### config.mk
export PLATFORM = asap7
export DESIGN_NAME = ram_uart_bridge
export DESIGN_NICKNAME = d
export VERILOG_FILES = /design/src/rtl/ram_uart_bridge.sv
export SDC_FILE = /design/constraint.sdc
export NUM_CORES = 1
export LEC_CHECK = 0
export BUFFER_PORTS_ARGS = -buffer_cell BUFx2_ASAP7_75t_R
export CORE_UTILIZATION = 55
export CORNER = WC
export CTS_CLUSTER_DIAMETER = 10
export DETAILED_ROUTE_END_ITERATION = 16
export GPL_TIMING_DRIVEN = 0
export PLACE_DENSITY_LB_ADDON = 0.1
export SYNTH_ARGS = -nofsm -noshare
export SYNTH_HDL_FRONTEND = slang
export SYNTH_SLANG_ARGS = --single-unit
export TNS_END_PERCENT = 5
### constraint.sdc
# times in ps, capacitances in fF
create_clock -name clk -period 1180 [get_ports clk]
set_input_delay 59 -clock clk [delete_from_list [all_inputs] [get_ports clk]]
set_output_delay 59 -clock clk [all_outputs]
set_load 2 [all_outputs]
### src/rtl/ram_uart_bridge.sv
// UART-to-SRAM command bridge: parses W/R frames from received bytes, performs
// one RAM access with a done-handshake and timeout, and returns a status or read data.
module ram_uart_bridge #(
  parameter int unsigned TIMEOUT = 255,
  parameter logic [7:0]  CMD_W   = 8'h57,
  parameter logic [7:0]  CMD_R   = 8'h52
) (
  input  logic        clk,
  input  logic        rst,
  input  logic [7:0]  rx_data,
  input  logic        rx_ready,
  output logic [7:0]  tx_data,
  output logic        tx_start,
  input  logic        tx_busy,
  output logic        ram_en,
  output logic        ram_re,
  output logic        ram_we,
  output logic [16:0] ram_addr,
  output logic [15:0] ram_wdata,
  input  logic        ram_done,
  input  logic [15:0] ram_rdata,
  output logic        rx_overrun
);

  localparam int unsigned CNT_W   = $clog2(TIMEOUT + 1);
  localparam logic [7:0]  RSP_OK  = 8'h4B;
  localparam logic [7:0]  RSP_TMO = 8'hEE;

  typedef enum logic [3:0] {
    IDLE, GET_A2, GET_A1, GET_A0, GET_D1, GET_D0,
    RAM_REQ, RAM_WAIT, RAM_REL, TX_B0, TX_B1, TX_WAIT
  } state_e;

  state_e             state_q;
  logic               op_wr_q;
  logic [CNT_W-1:0]   cnt_q;
  logic [7:0]         b0_q;
  logic [7:0]         b1_q;
  logic               two_q;
  logic [1:0]         hold_q;
  logic [7:0]         tx_data_q;
  logic               tx_start_q;
  logic               ram_en_q;
  logic               ram_re_q;
  logic               ram_we_q;
  logic [16:0]        ram_addr_q;
  logic [15:0]        ram_wdata_q;
  logic               rx_overrun_q;
  logic               rx_accept_c;

  // Bytes are only consumed while parsing a frame; anything else is an overrun.
  assign rx_accept_c = (state_q == IDLE)   || (state_q == GET_A2) ||
                       (state_q == GET_A1) || (state_q == GET_A0) ||
                       (state_q == GET_D1) || (state_q == GET_D0);

  always_ff @(posedge clk) begin
    if (rst) begin
      state_q      <= IDLE;
      op_wr_q      <= 1'b0;
      cnt_q        <= '0;
      b0_q         <= '0;
      b1_q         <= '0;
      two_q        <= 1'b0;
      hold_q       <= '0;
      tx_data_q    <= '0;
      tx_start_q   <= 1'b0;
      ram_en_q     <= 1'b1;
      ram_re_q     <= 1'b0;
      ram_we_q     <= 1'b0;
      ram_addr_q   <= '0;
      ram_wdata_q  <= '0;
      rx_overrun_q <= 1'b0;
    end else begin
      tx_start_q   <= 1'b0;
      rx_overrun_q <= rx_ready && !rx_accept_c;

      case (state_q)
        IDLE: begin
          if (rx_ready && (rx_data == CMD_W || rx_data == CMD_R)) begin
            op_wr_q <= (rx_data == CMD_W);
            state_q <= GET_A2;
          end
        end
        GET_A2: begin
          if (rx_ready) begin
            ram_addr_q[16] <= rx_data[0];
            state_q        <= GET_A1;
          end
        end
        GET_A1: begin
          if (rx_ready) begin
            ram_addr_q[15:8] <= rx_data;
            state_q          <= GET_A0;
          end
        end
        GET_A0: begin
          if (rx_ready) begin
            ram_addr_q[7:0] <= rx_data;
            if (op_wr_q) begin
              state_q <= GET_D1;
            end else begin
              ram_en_q <= 1'b0;
              ram_re_q <= 1'b1;
              ram_we_q <= 1'b0;
              cnt_q    <= '0;
              state_q  <= RAM_REQ;
            end
          end
        end
        GET_D1: begin
          if (rx_ready) begin
            ram_wdata_q[15:8] <= rx_data;
            state_q           <= GET_D0;
          end
        end
        GET_D0: begin
          if (rx_ready) begin
            ram_wdata_q[7:0] <= rx_data;
            ram_en_q         <= 1'b0;
            ram_re_q         <= 1'b0;
            ram_we_q         <= 1'b1;
            cnt_q            <= '0;
            state_q          <= RAM_REQ;
          end
        end
        RAM_REQ: begin
          cnt_q   <= cnt_q + CNT_W'(1);
          state_q <= RAM_WAIT;
        end
        // Completion wins over timeout when both land in the same cycle.
        RAM_WAIT: begin
          if (ram_done) begin
            ram_en_q <= 1'b1;
            ram_re_q <= 1'b0;
            ram_we_q <= 1'b0;
            b0_q     <= op_wr_q ? RSP_OK : ram_rdata[15:8];
            b1_q     <= ram_rdata[7:0];
            two_q    <= !op_wr_q;
            state_q  <= RAM_REL;
          end else if (cnt_q >= CNT_W'(TIMEOUT - 1)) begin
            ram_en_q <= 1'b1;
            ram_re_q <= 1'b0;
            ram_we_q <= 1'b0;
            b0_q     <= RSP_TMO;
            two_q    <= 1'b0;
            state_q  <= RAM_REL;
          end else begin
            cnt_q <= cnt_q + CNT_W'(1);
          end
        end
        RAM_REL: begin
          state_q <= TX_B0;
        end
        TX_B0: begin
          if (!tx_busy) begin
            tx_start_q <= 1'b1;
            tx_data_q  <= b0_q;
            hold_q     <= 2'd2;
            state_q    <= TX_WAIT;
          end
        end
        TX_B1: begin
          if (!tx_busy) begin
            tx_start_q <= 1'b1;
            tx_data_q  <= b1_q;
            two_q      <= 1'b0;
            hold_q     <= 2'd2;
            state_q    <= TX_WAIT;
          end
        end
        // The transmitter needs a cycle to raise busy, so skip it right after a pulse.
        TX_WAIT: begin
          if (hold_q != 2'd0) begin
            hold_q <= hold_q - 2'd1;
          end else if (!tx_busy) begin
            state_q <= two_q ? TX_B1 : IDLE;
          end
        end
        default: begin
          state_q <= IDLE;
        end
      endcase
    end
  end

  assign tx_data    = tx_data_q;
  assign tx_start   = tx_start_q;
  assign ram_en     = ram_en_q;
  assign ram_re     = ram_re_q;
  assign ram_we     = ram_we_q;
  assign ram_addr   = ram_addr_q;
  assign ram_wdata  = ram_wdata_q;
  assign rx_overrun = rx_overrun_q;

endmodule

==> metrics.txt, run 1 <==
Top-Level Pins=75; normalized max-slew margin=0.669; CTS sink count=78; Worst-Skew Late Latency=100 ps; number of port buffers=74; CP arrival=550 ps; setup repair after global routing missed its margin=false; Placeable Area=107 sq um; CTS Hold Buffers Added=0; highest-delay cell along the critical path=DFFHQNx1; cell types with the highest counts after synthesis=DFFHQNx1 (78), INVx1 (78), OA211x2 (62), BUFx2 (57), NAND2x1 (41); number of logic stages on the critical path including buffering=6; Die ar.=156 sq um; number of endpoints with negative hold slack in the final report=0; clock-pin slew on the worst setup and hold paths=56 ps; CP Capture Type=register; total number of placement rows=38; Max Cap Violations=0; TritonCTS clock tree=done; sequential-to-total area share from yosys stat=0.376; Reg2Reg Launch Point=state_q[2]; buffer type at the clock tree root=BUFx2; Mapped Nets=521; Seq cells post-synth=78; cell type contributing the most total cell area after synthesis=DFFHQNx1; area share of the leading cell type in the synthesized netlist=0.376; status=complete, no violations; Final period util=0.397; post-route cell area=69.8 sq um; vias post-DR=4,395; Syn Inst Count=492; post-place instance area=68.1 sq um; detail-routed net length per standard cell=1.88 um; Worst Max-Slew Pin Slew=106 ps; number of buffers inserted to repair setup after CTS=0; nets@finish=606; post-detail-place hpwl=888 um; VDD IR-drop max=1.12 mV; series of cell instances along the critical path=INVx2 -> NAND2x1 -> OR4x2 -> INVx1 -> OA211x2 -> BUFx2; hold crit path type=in -> reg; overall track demand over capacity in global routing=0.100; final number of setup-violating endpoints=0; starting density of the core=0.565; CTS Buffer Depth=2; per-cell via count in the routed design=6.69; Max Clock Freq=2130 MHz; Antenna Nets Post-Route=0; clock period minus worst slack=469 ps; total of warnings raised by yosys=1; total wirelength of the detailed-routed design=1.23 mm; floorplan die height=12.5 um; H-tree lvl count=3; final max-slew violation count=0; data required time at the worst endpoint=1262 ps; critical setup path kind=reg -> reg; vias in the first global route=4,296; Setup crit start kind=register; slowest stage delay, CP=126 ps; compound-gate portion of the synthesized area=0.241; largest fanout on the critical path=9; cell types with the largest area share after synthesis=DFFHQNx1 (38%), OA211x2 (12%), BUFx2 (6.9%), NAND2x1 (5.9%), INVx1 (5.6%); Adder-Cell Fraction of Synth Area=0; post-cts sizing count=0; setup slack of the worst register-to-register path=711 ps; TritonCTS Buffers=9; xor-xnor portion of the synthesized cell area=0.00531; post-route setup TNS=0 ps; mean post-synth cell area=0.123 sq um; total standard cell area after synthesis=60.5 sq um; launch point of the worst path=state_q[2]; Buf+Inv Stages, Crit Path=3; antenna diode count=0; number of design-rule violations left by the first detailed-router iteration=122; simple logic cell fraction of the synthesized area=0.207; die extent in x=12.5 um; GRT Residual Overflow=0; post-route worst setup slack=711 ps; largest net degree at the start of global routing=13; worst clock skew=9.63 ps; count of cell types in the netlist=42; reg-to-reg critical path endpoint=ram_wdata[6]; largest family of logic cells by synthesized area=compound AO/OA/AOI/OAI gates; leakage power of the design=1060 nW; cell family with most CP delay=buffers and inverters; DR DRC count=0; async set-or-reset flop fraction in the synthesized netlist=0; final weighted congestion of routability-driven global placement=0.556; fraction of layout cells with a size suffix above 1=0.497; most instantiated flip-flop cell in the synthesis netlist=DFFHQNx1; iteration count of the initial detailed-routing pass=4; global-route wire length before repair=1.97 mm; power density relative to cell area=2320 nW/um^2; CP endpoint=ram_wdata[6]; minimum setup slack after placement=727 ps; Syn-to-layout area delta=15.5%; number of cells on the worst reg-to-reg path=6
## power by group
part | switching (mW) | total, mW | internal, mW
sequential | 0.00261 | 0.0714 | 0.0686
clock | 0.0205 | 0.0408 | 0.0203
combinational | 0.0241 | 0.0500 | 0.0250
total | 0.0472 | 0.162 | 0.114
## worst min path at each step
stage / slack (ps) / depth (start not counted) / startpoint / to
3_3_place_gp: 84 / 1 / ram_re / ram_re
5_1_grt: 0.005 / 4 / ram_rdata[8] / b0_q[0]
4_1_cts: 2 / 4 / ram_rdata[8] / b0_q[0]
2_1_floorplan: 82 / 1 / ram_re / ram_re
3_5_place_dp: 85 / 1 / tx_data[2] / tx_data[2]
6_report: 6 / 4 / ram_rdata[8] / b0_q[0]
## final cells by class
cell class | instances | area [sq um]
multi-input cells | 254 | 27.4
plain buffers | 80 | 6.78
well taps | 76 | 2.22
flip-flops and latches | 78 | 22.7
clock buffers | 14 | 1.69
fillers | 617 | 37.1
repair buffers | 74 | 5.39
clock inverters | 1 | 0.0729
inverters | 80 | 3.54
## worst register-to-register path: cells and delay by family, from the launching register on
| kind | cells | stage delay [ps] |
|---|---|---|
| AND/OR/NAND/NOR | 2 | 120 |
| flip-flops | 1 | 126 |
| buffers and inverters | 3 | 146 |
| AO/OA/AOI/OAI | 1 | 60 |
## sequential cells by signal, indices dropped and copies added, names as in the netlist
| register | count |
|---|---|
| two_q | 1 |
| cnt_q | 8 |
| ram_en | 1 |
| rx_overrun | 1 |
| hold_q | 2 |
| ram_we | 1 |
| ram_re | 1 |
| tx_data | 8 |
| b1_q | 8 |
| b0_q | 8 |
| state_q | 4 |
| tx_start | 1 |
| ram_addr | 17 |
| ram_wdata | 16 |
| op_wr_q | 1 |
## stage by stage
stage	hold slack, ps	std cells	power [mW]	util
2_1_floorplan	81.6	492	0.115	-
3_3_place_gp	84.3	642	0.124	0.637
3_5_place_dp	85.2	642	0.124	0.637
4_1_cts	1.56	657	0.163	0.653
5_1_grt	0.00479	657	0.167	0.653
6_report	5.84	657	0.162	0.653
## routing by layer
layer	part of all wire	track usage	routed length, um
M7	0	0	0
M3	0.46	0.191	566
M2	0.39	0.231	485
M4	0.096	0.0275	118
M6	0	0	0
M5	0.050	0.0420	62
## layout by cell type (no fill, tap or decap), drive strengths merged, types with 3 or more instances in the layout
cell type / count
DFFHQN: 78
OR2: 16
AND3: 15
AO21: 24
NAND2: 41
INV: 81
OA21: 14
OR3: 8
AOI211: 8
OA31: 4
AOI21: 4
OR4: 17
NOR2: 13
AND2: 7
AND4: 5
BUF: 168
OA211: 62
OR5: 3
## logic make-up (layout without fill, tap and decap cells)
kind of cell,count (synthesis),count (layout)
compound gates,123,123
xor+xnor,2,2
buf+inv,160,249
flops,78,78
simple gates,129,129
(Power assumes the default switching activity.)
==> run 2, diff against run 1 <==
--- a/config.mk
+++ b/config.mk
@@ -5,6 +5,7 @@
 export SDC_FILE = /design/constraint.sdc
 export NUM_CORES = 1
 export LEC_CHECK = 0
+export ABC_AREA = 1
 export BUFFER_PORTS_ARGS = -buffer_cell BUFx2_ASAP7_75t_R
 export CORE_UTILIZATION = 55
 export CORNER = WC
==> constraint.sdc (replaced) <==
# times in ps, capacitances in fF
create_clock -name clk -period 450 [get_ports clk]
set_input_delay 22.5 -clock clk [delete_from_list [all_inputs] [get_ports clk]]
set_output_delay 22.5 -clock clk [all_outputs]
set_load 2 [all_outputs]
==> run 2 against run 1 <==
Against the previous run: core utilization increased by 1.7 points; sequential cell count is the same; clock power up 120%; non-clock buffer count up 19; global-route usage down 0.80 points; critical endpoint is now ram_addr[14]; largest cell class unchanged; largest power group unchanged.
==> metrics.txt, run 2 <==
series of cell instances along the critical path=NAND2x1 -> NOR2x1 -> AND3x1 -> BUFx3 -> BUFx6f -> NAND2x1 -> OA211x2 -> BUFx3; iteration count of the initial detailed-routing pass=3; VDD IR-drop max=2.28 mV; Power, Total=0.287 mW; Top-Level Pins=75; number of port buffers=73; Setup crit start kind=register; worst hold stages=4; M3 wire length=573 um; Die ar.=161 sq um; post-route worst setup slack=21.3 ps; antenna diode count=0; Seq cells post-synth=78; TritonCTS Buffers=9; per-cell via count in the routed design=6.12; cell types with the largest area share after synthesis=DFFHQNx1 (36%), NAND2x1 (8.6%), AOI21x1 (6.7%), INVx1 (6.1%), OA211x2 (6.1%); Syn-to-layout area delta=19.4%; post-place instance area=70.5 sq um; post-route cell area=75.1 sq um; data required time at the worst endpoint=524 ps; number of endpoints with negative hold slack in the final report=0; critical setup path kind=reg -> reg; final weighted congestion of routability-driven global placement=0.563; largest net degree at the start of global routing=13; slowest stage delay, CP=123 ps; leakage power of the design=1090 nW; buffer type at the clock tree root=BUFx4; total standard cell area after synthesis=62.9 sq um; hold crit path type=in -> reg; minimum setup slack after placement=-16.8 ps; Syn Inst Count=524; sequential-to-total area share from yosys stat=0.362; TritonCTS clock tree=done; most repeated cell in the gate-level netlist after synthesis=INVx1; global-route wire length before repair=1.96 mm; count of filler cells inserted in the layout=627; die extent in x=12.7 um; hold slack=5.68 ps; total length of routed M4 wires=89 um; fin util=0.670; total of warnings raised by yosys=1; number of design-rule violations left by the first detailed-router iteration=83; overall track demand over capacity in global routing=0.0921; area share of the leading cell type in the synthesized netlist=0.362; DR DRC count=0; floorplan die height=12.7 um; H-tree lvl count=3; length of routed wiring on M2=471 um; cell types with the highest counts after synthesis=INVx1 (88), DFFHQNx1 (78), NAND2x1 (62), BUFx2 (44), AOI21x1 (36); clock-pin slew on the worst setup and hold paths=34 ps; nets@finish=679; Worst Max-Slew Pin Slew=110 ps; Final period util=0.953; clock period minus worst slack=429 ps; total number of placement rows=39; highest-delay cell along the critical path=DFFHQNx2; final number of setup-violating endpoints=0; commonest cells after routing, fill and taps aside=BUFx2 (159), INVx1 (88), DFFHQNx1 (76); starting density of the core=0.561; normalized max-slew margin=0.657; largest fanout on the critical path=10; Max Cap Violations=0; Antenna Nets Post-Route=0; post-detail-place hpwl=884 um; count of cell types in the netlist=28; M2 global-route usage=0.205; detail-routed net length per standard cell=1.61 um; GRT M4 Usage=0.0324; grt peak-use layer=M2; setup repair after global routing missed its margin=false; CP Capture Type=register; cell type contributing the most total cell area after synthesis=DFFHQNx1; worst clock skew=5.66 ps; Max Clock Freq=2330 MHz; Mapped Nets=553; fraction of layout cells with a size suffix above 1=0.434; Worst-Skew Late Latency=91 ps; leading cell type in the layout, fill and taps excluded=BUFx2; total wirelength of the detailed-routed design=1.18 mm; status=complete, no violations; power density relative to cell area=3830 nW/um^2; flip-flop count of the largest register after layout=17; CTS sink count=78; CP arrival=503 ps; Placeable Area=112 sq um; vias in the first global route=4,337; mean post-synth cell area=0.120 sq um; number of cells on the worst reg-to-reg path=8; CTS Buffer Depth=2; most instantiated flip-flop cell in the synthesis netlist=DFFHQNx1; GRT Residual Overflow=0; async set-or-reset flop fraction in the synthesized netlist=0; final max-slew violation count=0; M3 Usage GRT=0.181; vias post-DR=4,483
## run 2: layer usage
metal  part of all wire  vias to the layer above
M1                    -                     1887
M2                 0.40                     2372
M3                 0.49                      177
M4                0.076                       47
M5                0.036                        0
M6                    0                        0
M7                    0                        -
## run 2: through the flow
stage | setup TNS [ps] | cells
after floorplan | 0 | 524
after CTS | 0 | 721
after detailed placement | -114 | 675
after global placement | -70.6 | 675
final | 0 | 732
after global routing | 0 | 732
## run 2: final timing paths
| kind | from | end | slack (ps) |
|---|---|---|---|
| max | state_q[2] | ram_addr[14] | 21 |
| min | tx_busy | state_q[3] | 6 |
| max reg2reg | state_q[2] | ram_addr[14] | 21 |
| min reg2reg | ram_en | ram_en | 93 |
## run 2: logic make-up (layout without fill, tap and decap cells)
kind of cell              count (synthesis)  after routing  share of synthesized area
DFF                                      78             78                      0.362
xor gates and xnor gates                  3              3                    0.00765
buffers and inverters                   153            283                      0.142
and+or+nand+nor                         145            145                      0.232
AOI/OAI and AO/OA                       145            145                      0.256
## run 2: area by class of cell
class                   count  area, sq um  area share
clock buffers              11         1.06      0.0142
clock inverters             4        0.292     0.00388
multi-input cells         293         31.3       0.417
plain buffers              58         4.61      0.0613
inverters                  95         4.34      0.0579
repair buffers            115         8.41       0.112
well taps                  78         2.27      0.0303
flip-flops and latches     78         22.8       0.303
## run 2: worst max-delay path, delay by kind of cell (launching register included)
family / cells / cell delay [ps]
flops: 1 / 123
compound gates: 1 / 41
buf+inv: 3 / 101
simple gates: 4 / 145
## run 2: repair_timing
action | CTS | global route
endpoints found under the setup margin | 10 | 21
setup buffers | 3 | 1
hold endpoints to repair | 20 | 10
gates resized for setup | 1 | 4
hold buffers | 28 | 10
## run 2: power breakdown
group | switching (mW) | total (mW) | internal [mW] | leakage [nW]
Clock | 0.0542 | 0.0887 | 0.0345 | 21.0
Combinational | 0.0210 | 0.0355 | 0.0136 | 876
Sequential | 0.000522 | 0.163 | 0.162 | 197
==> run 3, diff against run 2 <==
--- a/config.mk
+++ b/config.mk
@@ -5,7 +5,6 @@
 export SDC_FILE = /design/constraint.sdc
 export NUM_CORES = 1
 export LEC_CHECK = 0
-export ABC_AREA = 1
 export BUFFER_PORTS_ARGS = -buffer_cell BUFx2_ASAP7_75t_R
 export CORE_UTILIZATION = 55
 export CORNER = WC
==> run 3 against run 2 <==
Against the previous run: routed wire length grew 6.4%; critical path type unchanged; sequential power grew 15%; cell count shrank 6.6%; count of clock-buffer cells in the layout grew 3; non-clock buffer count grew 8; combinational power grew to 3.7 times the previous value; die area shrank 3.3%.
==> metrics.txt, run 3 (same netlist as run 1, synthesis figures left out) <==
total number of placement rows=38; commonest cells after routing, fill and taps aside=BUFx2 (167), DFFHQNx1 (78), INVx1 (77); M3 Usage GRT=0.196; critical setup path kind=reg -> reg; clock period minus worst slack=435 ps; antenna diode count=0; launch point of the worst path=state_q[2]; grt peak-use layer=M2; worst clock skew=9.64 ps; flip-flop count of the largest register after layout=17; global-route wire length before repair=2.01 mm; startpoint of the lowest-slack hold path=ram_done; slowest stage delay, CP=104 ps; H-tree lvl count=3; post-place instance area=68.1 sq um; DR DRC count=0; detail-routed net length per standard cell=1.83 um; hold crit path type=in -> reg; leakage power of the design=1090 nW; Worst-Skew Late Latency=100 ps; final number of setup-violating endpoints=0; Reg2Reg Launch Point=state_q[2]; Antenna Nets Post-Route=0; nets@finish=633; Setup crit start kind=register; per-cell via count in the routed design=6.66; data required time at the worst endpoint=529 ps; buffer type at the clock tree root=BUFx2; final weighted congestion of routability-driven global placement=0.556; setup repair after global routing missed its margin=false; hold slack=9.16 ps; Syn-to-layout area delta=18.8%; GRT Residual Overflow=0; vias post-DR=4,553; power density relative to cell area=5950 nW/um^2; fraction of layout cells with a size suffix above 1=0.521; total wirelength of the detailed-routed design=1.25 mm; final max-slew violation count=0; largest fanout on the critical path=10; GRT M4 Usage=0.0277; status=complete, no violations; post-route cell area=71.8 sq um; number of port buffers=74; normalized max-slew margin=0.706; CP Capture Type=register; CTS Buffer Depth=2; post-route setup TNS=0 ps; largest net degree at the start of global routing=13; TritonCTS Buffers=9; overall track demand over capacity in global routing=0.102; reg-to-reg critical path endpoint=ram_addr[15]; CP endpoint=ram_addr[15]; Top-Level Pins=75; number of design-rule violations left by the first detailed-router iteration=121; CTS sink count=78; TritonCTS clock tree=done; Worst Max-Slew Pin Slew=94.0 ps; CP arrival=514 ps; Max Clock Freq=2300 MHz; vias in the first global route=4,398; Die ar.=156 sq um; Max Cap Violations=0; clock-pin slew on the worst setup and hold paths=57 ps; leading cell type in the layout, fill and taps excluded=BUFx2; Power, Total=0.427 mW; setup slack of the worst register-to-register path=15 ps; iteration count of the initial detailed-routing pass=4; series of cell instances along the critical path=BUFx2 -> AND3x1 -> INVx1 -> OR3x1 -> BUFx3 -> BUFx4f -> NAND2x1 -> OA211x2 -> BUFx3; post-detail-place hpwl=888 um; M2 global-route usage=0.233; most repeated library cell on the critical path=BUFx3; fin util=0.672; starting density of the core=0.565; highest-delay cell along the critical path=DFFHQNx1; floorplan die height=12.5 um; VDD IR-drop max=2.95 mV; number of cells on the worst reg-to-reg path=9; Final period util=0.966; number of endpoints with negative hold slack in the final report=0; Placeable Area=107 sq um; die extent in x=12.5 um
==> run 3: timing repair <==
action | in CTS | in global routing
hold buffers | 18 | 7
cloned | 0 | 0
pin swaps | 0 | 0
gates resized for setup | 0 | 1
endpoints found under the setup margin | 8 | 7
setup buffers | 2 | 0
endpoints found under the hold margin | 17 | 17
==> run 3: area by class of cell <==
class / count / area, sq um
Inverter: 80 / 3.56
Tap cell: 76 / 2.22
Buffer: 80 / 6.78
Sequential cell: 78 / 22.7
Multi-Input combinational cell: 254 / 27.4
Clock buffer: 14 / 1.69
Timing Repair Buffer: 101 / 7.38
Clock inverter: 1 / 0.0729
Fill cell: 615 / 35.1
==> run 3: per-layer routing <==
metal | up-vias | share of wire | wire length (um)
M1 | 1836 | - | -
M2 | 2384 | 0.40 | 498
M3 | 267 | 0.46 | 577
M4 | 66 | 0.093 | 116
M5 | 0 | 0.048 | 60
M6 | 0 | 0 | 0
M7 | - | 0 | 0
==> run 3: through the flow <==
| stage | cells | setup slack [ps] |
|---|---|---|
| after floorplan | 492 | 44.3 |
| after global placement | 642 | -4.77 |
| after detailed placement | 642 | -2.74 |
| after CTS | 677 | 11.2 |
| after global routing | 684 | 4.43 |
| final | 684 | 15.1 |
==> run 3: worst min-delay path by stage <==
stage,cells after the start,endpoint,slack [ps]
after CTS,3,ram_wdata[11],0.2
after global routing,4,two_q,3
final,4,two_q,9
after floorplan,3,op_wr_q,49
after global placement,4,b0_q[0],83
after detailed placement,4,b0_q[0],83
==> run 3: worst max-delay path: cells and delay by family (launching register included) <==
kind	cells	cell delay, ps
buf+inv	5	164
simple gates	3	104
flops	1	104
compound gates	1	41
==> run 3: power by group <==
part | internal [mW] | switching (mW)
clock network | 0.0533 | 0.0541
registers | 0.180 | 0.00671
logic | 0.0679 | 0.0642
total | 0.301 | 0.125
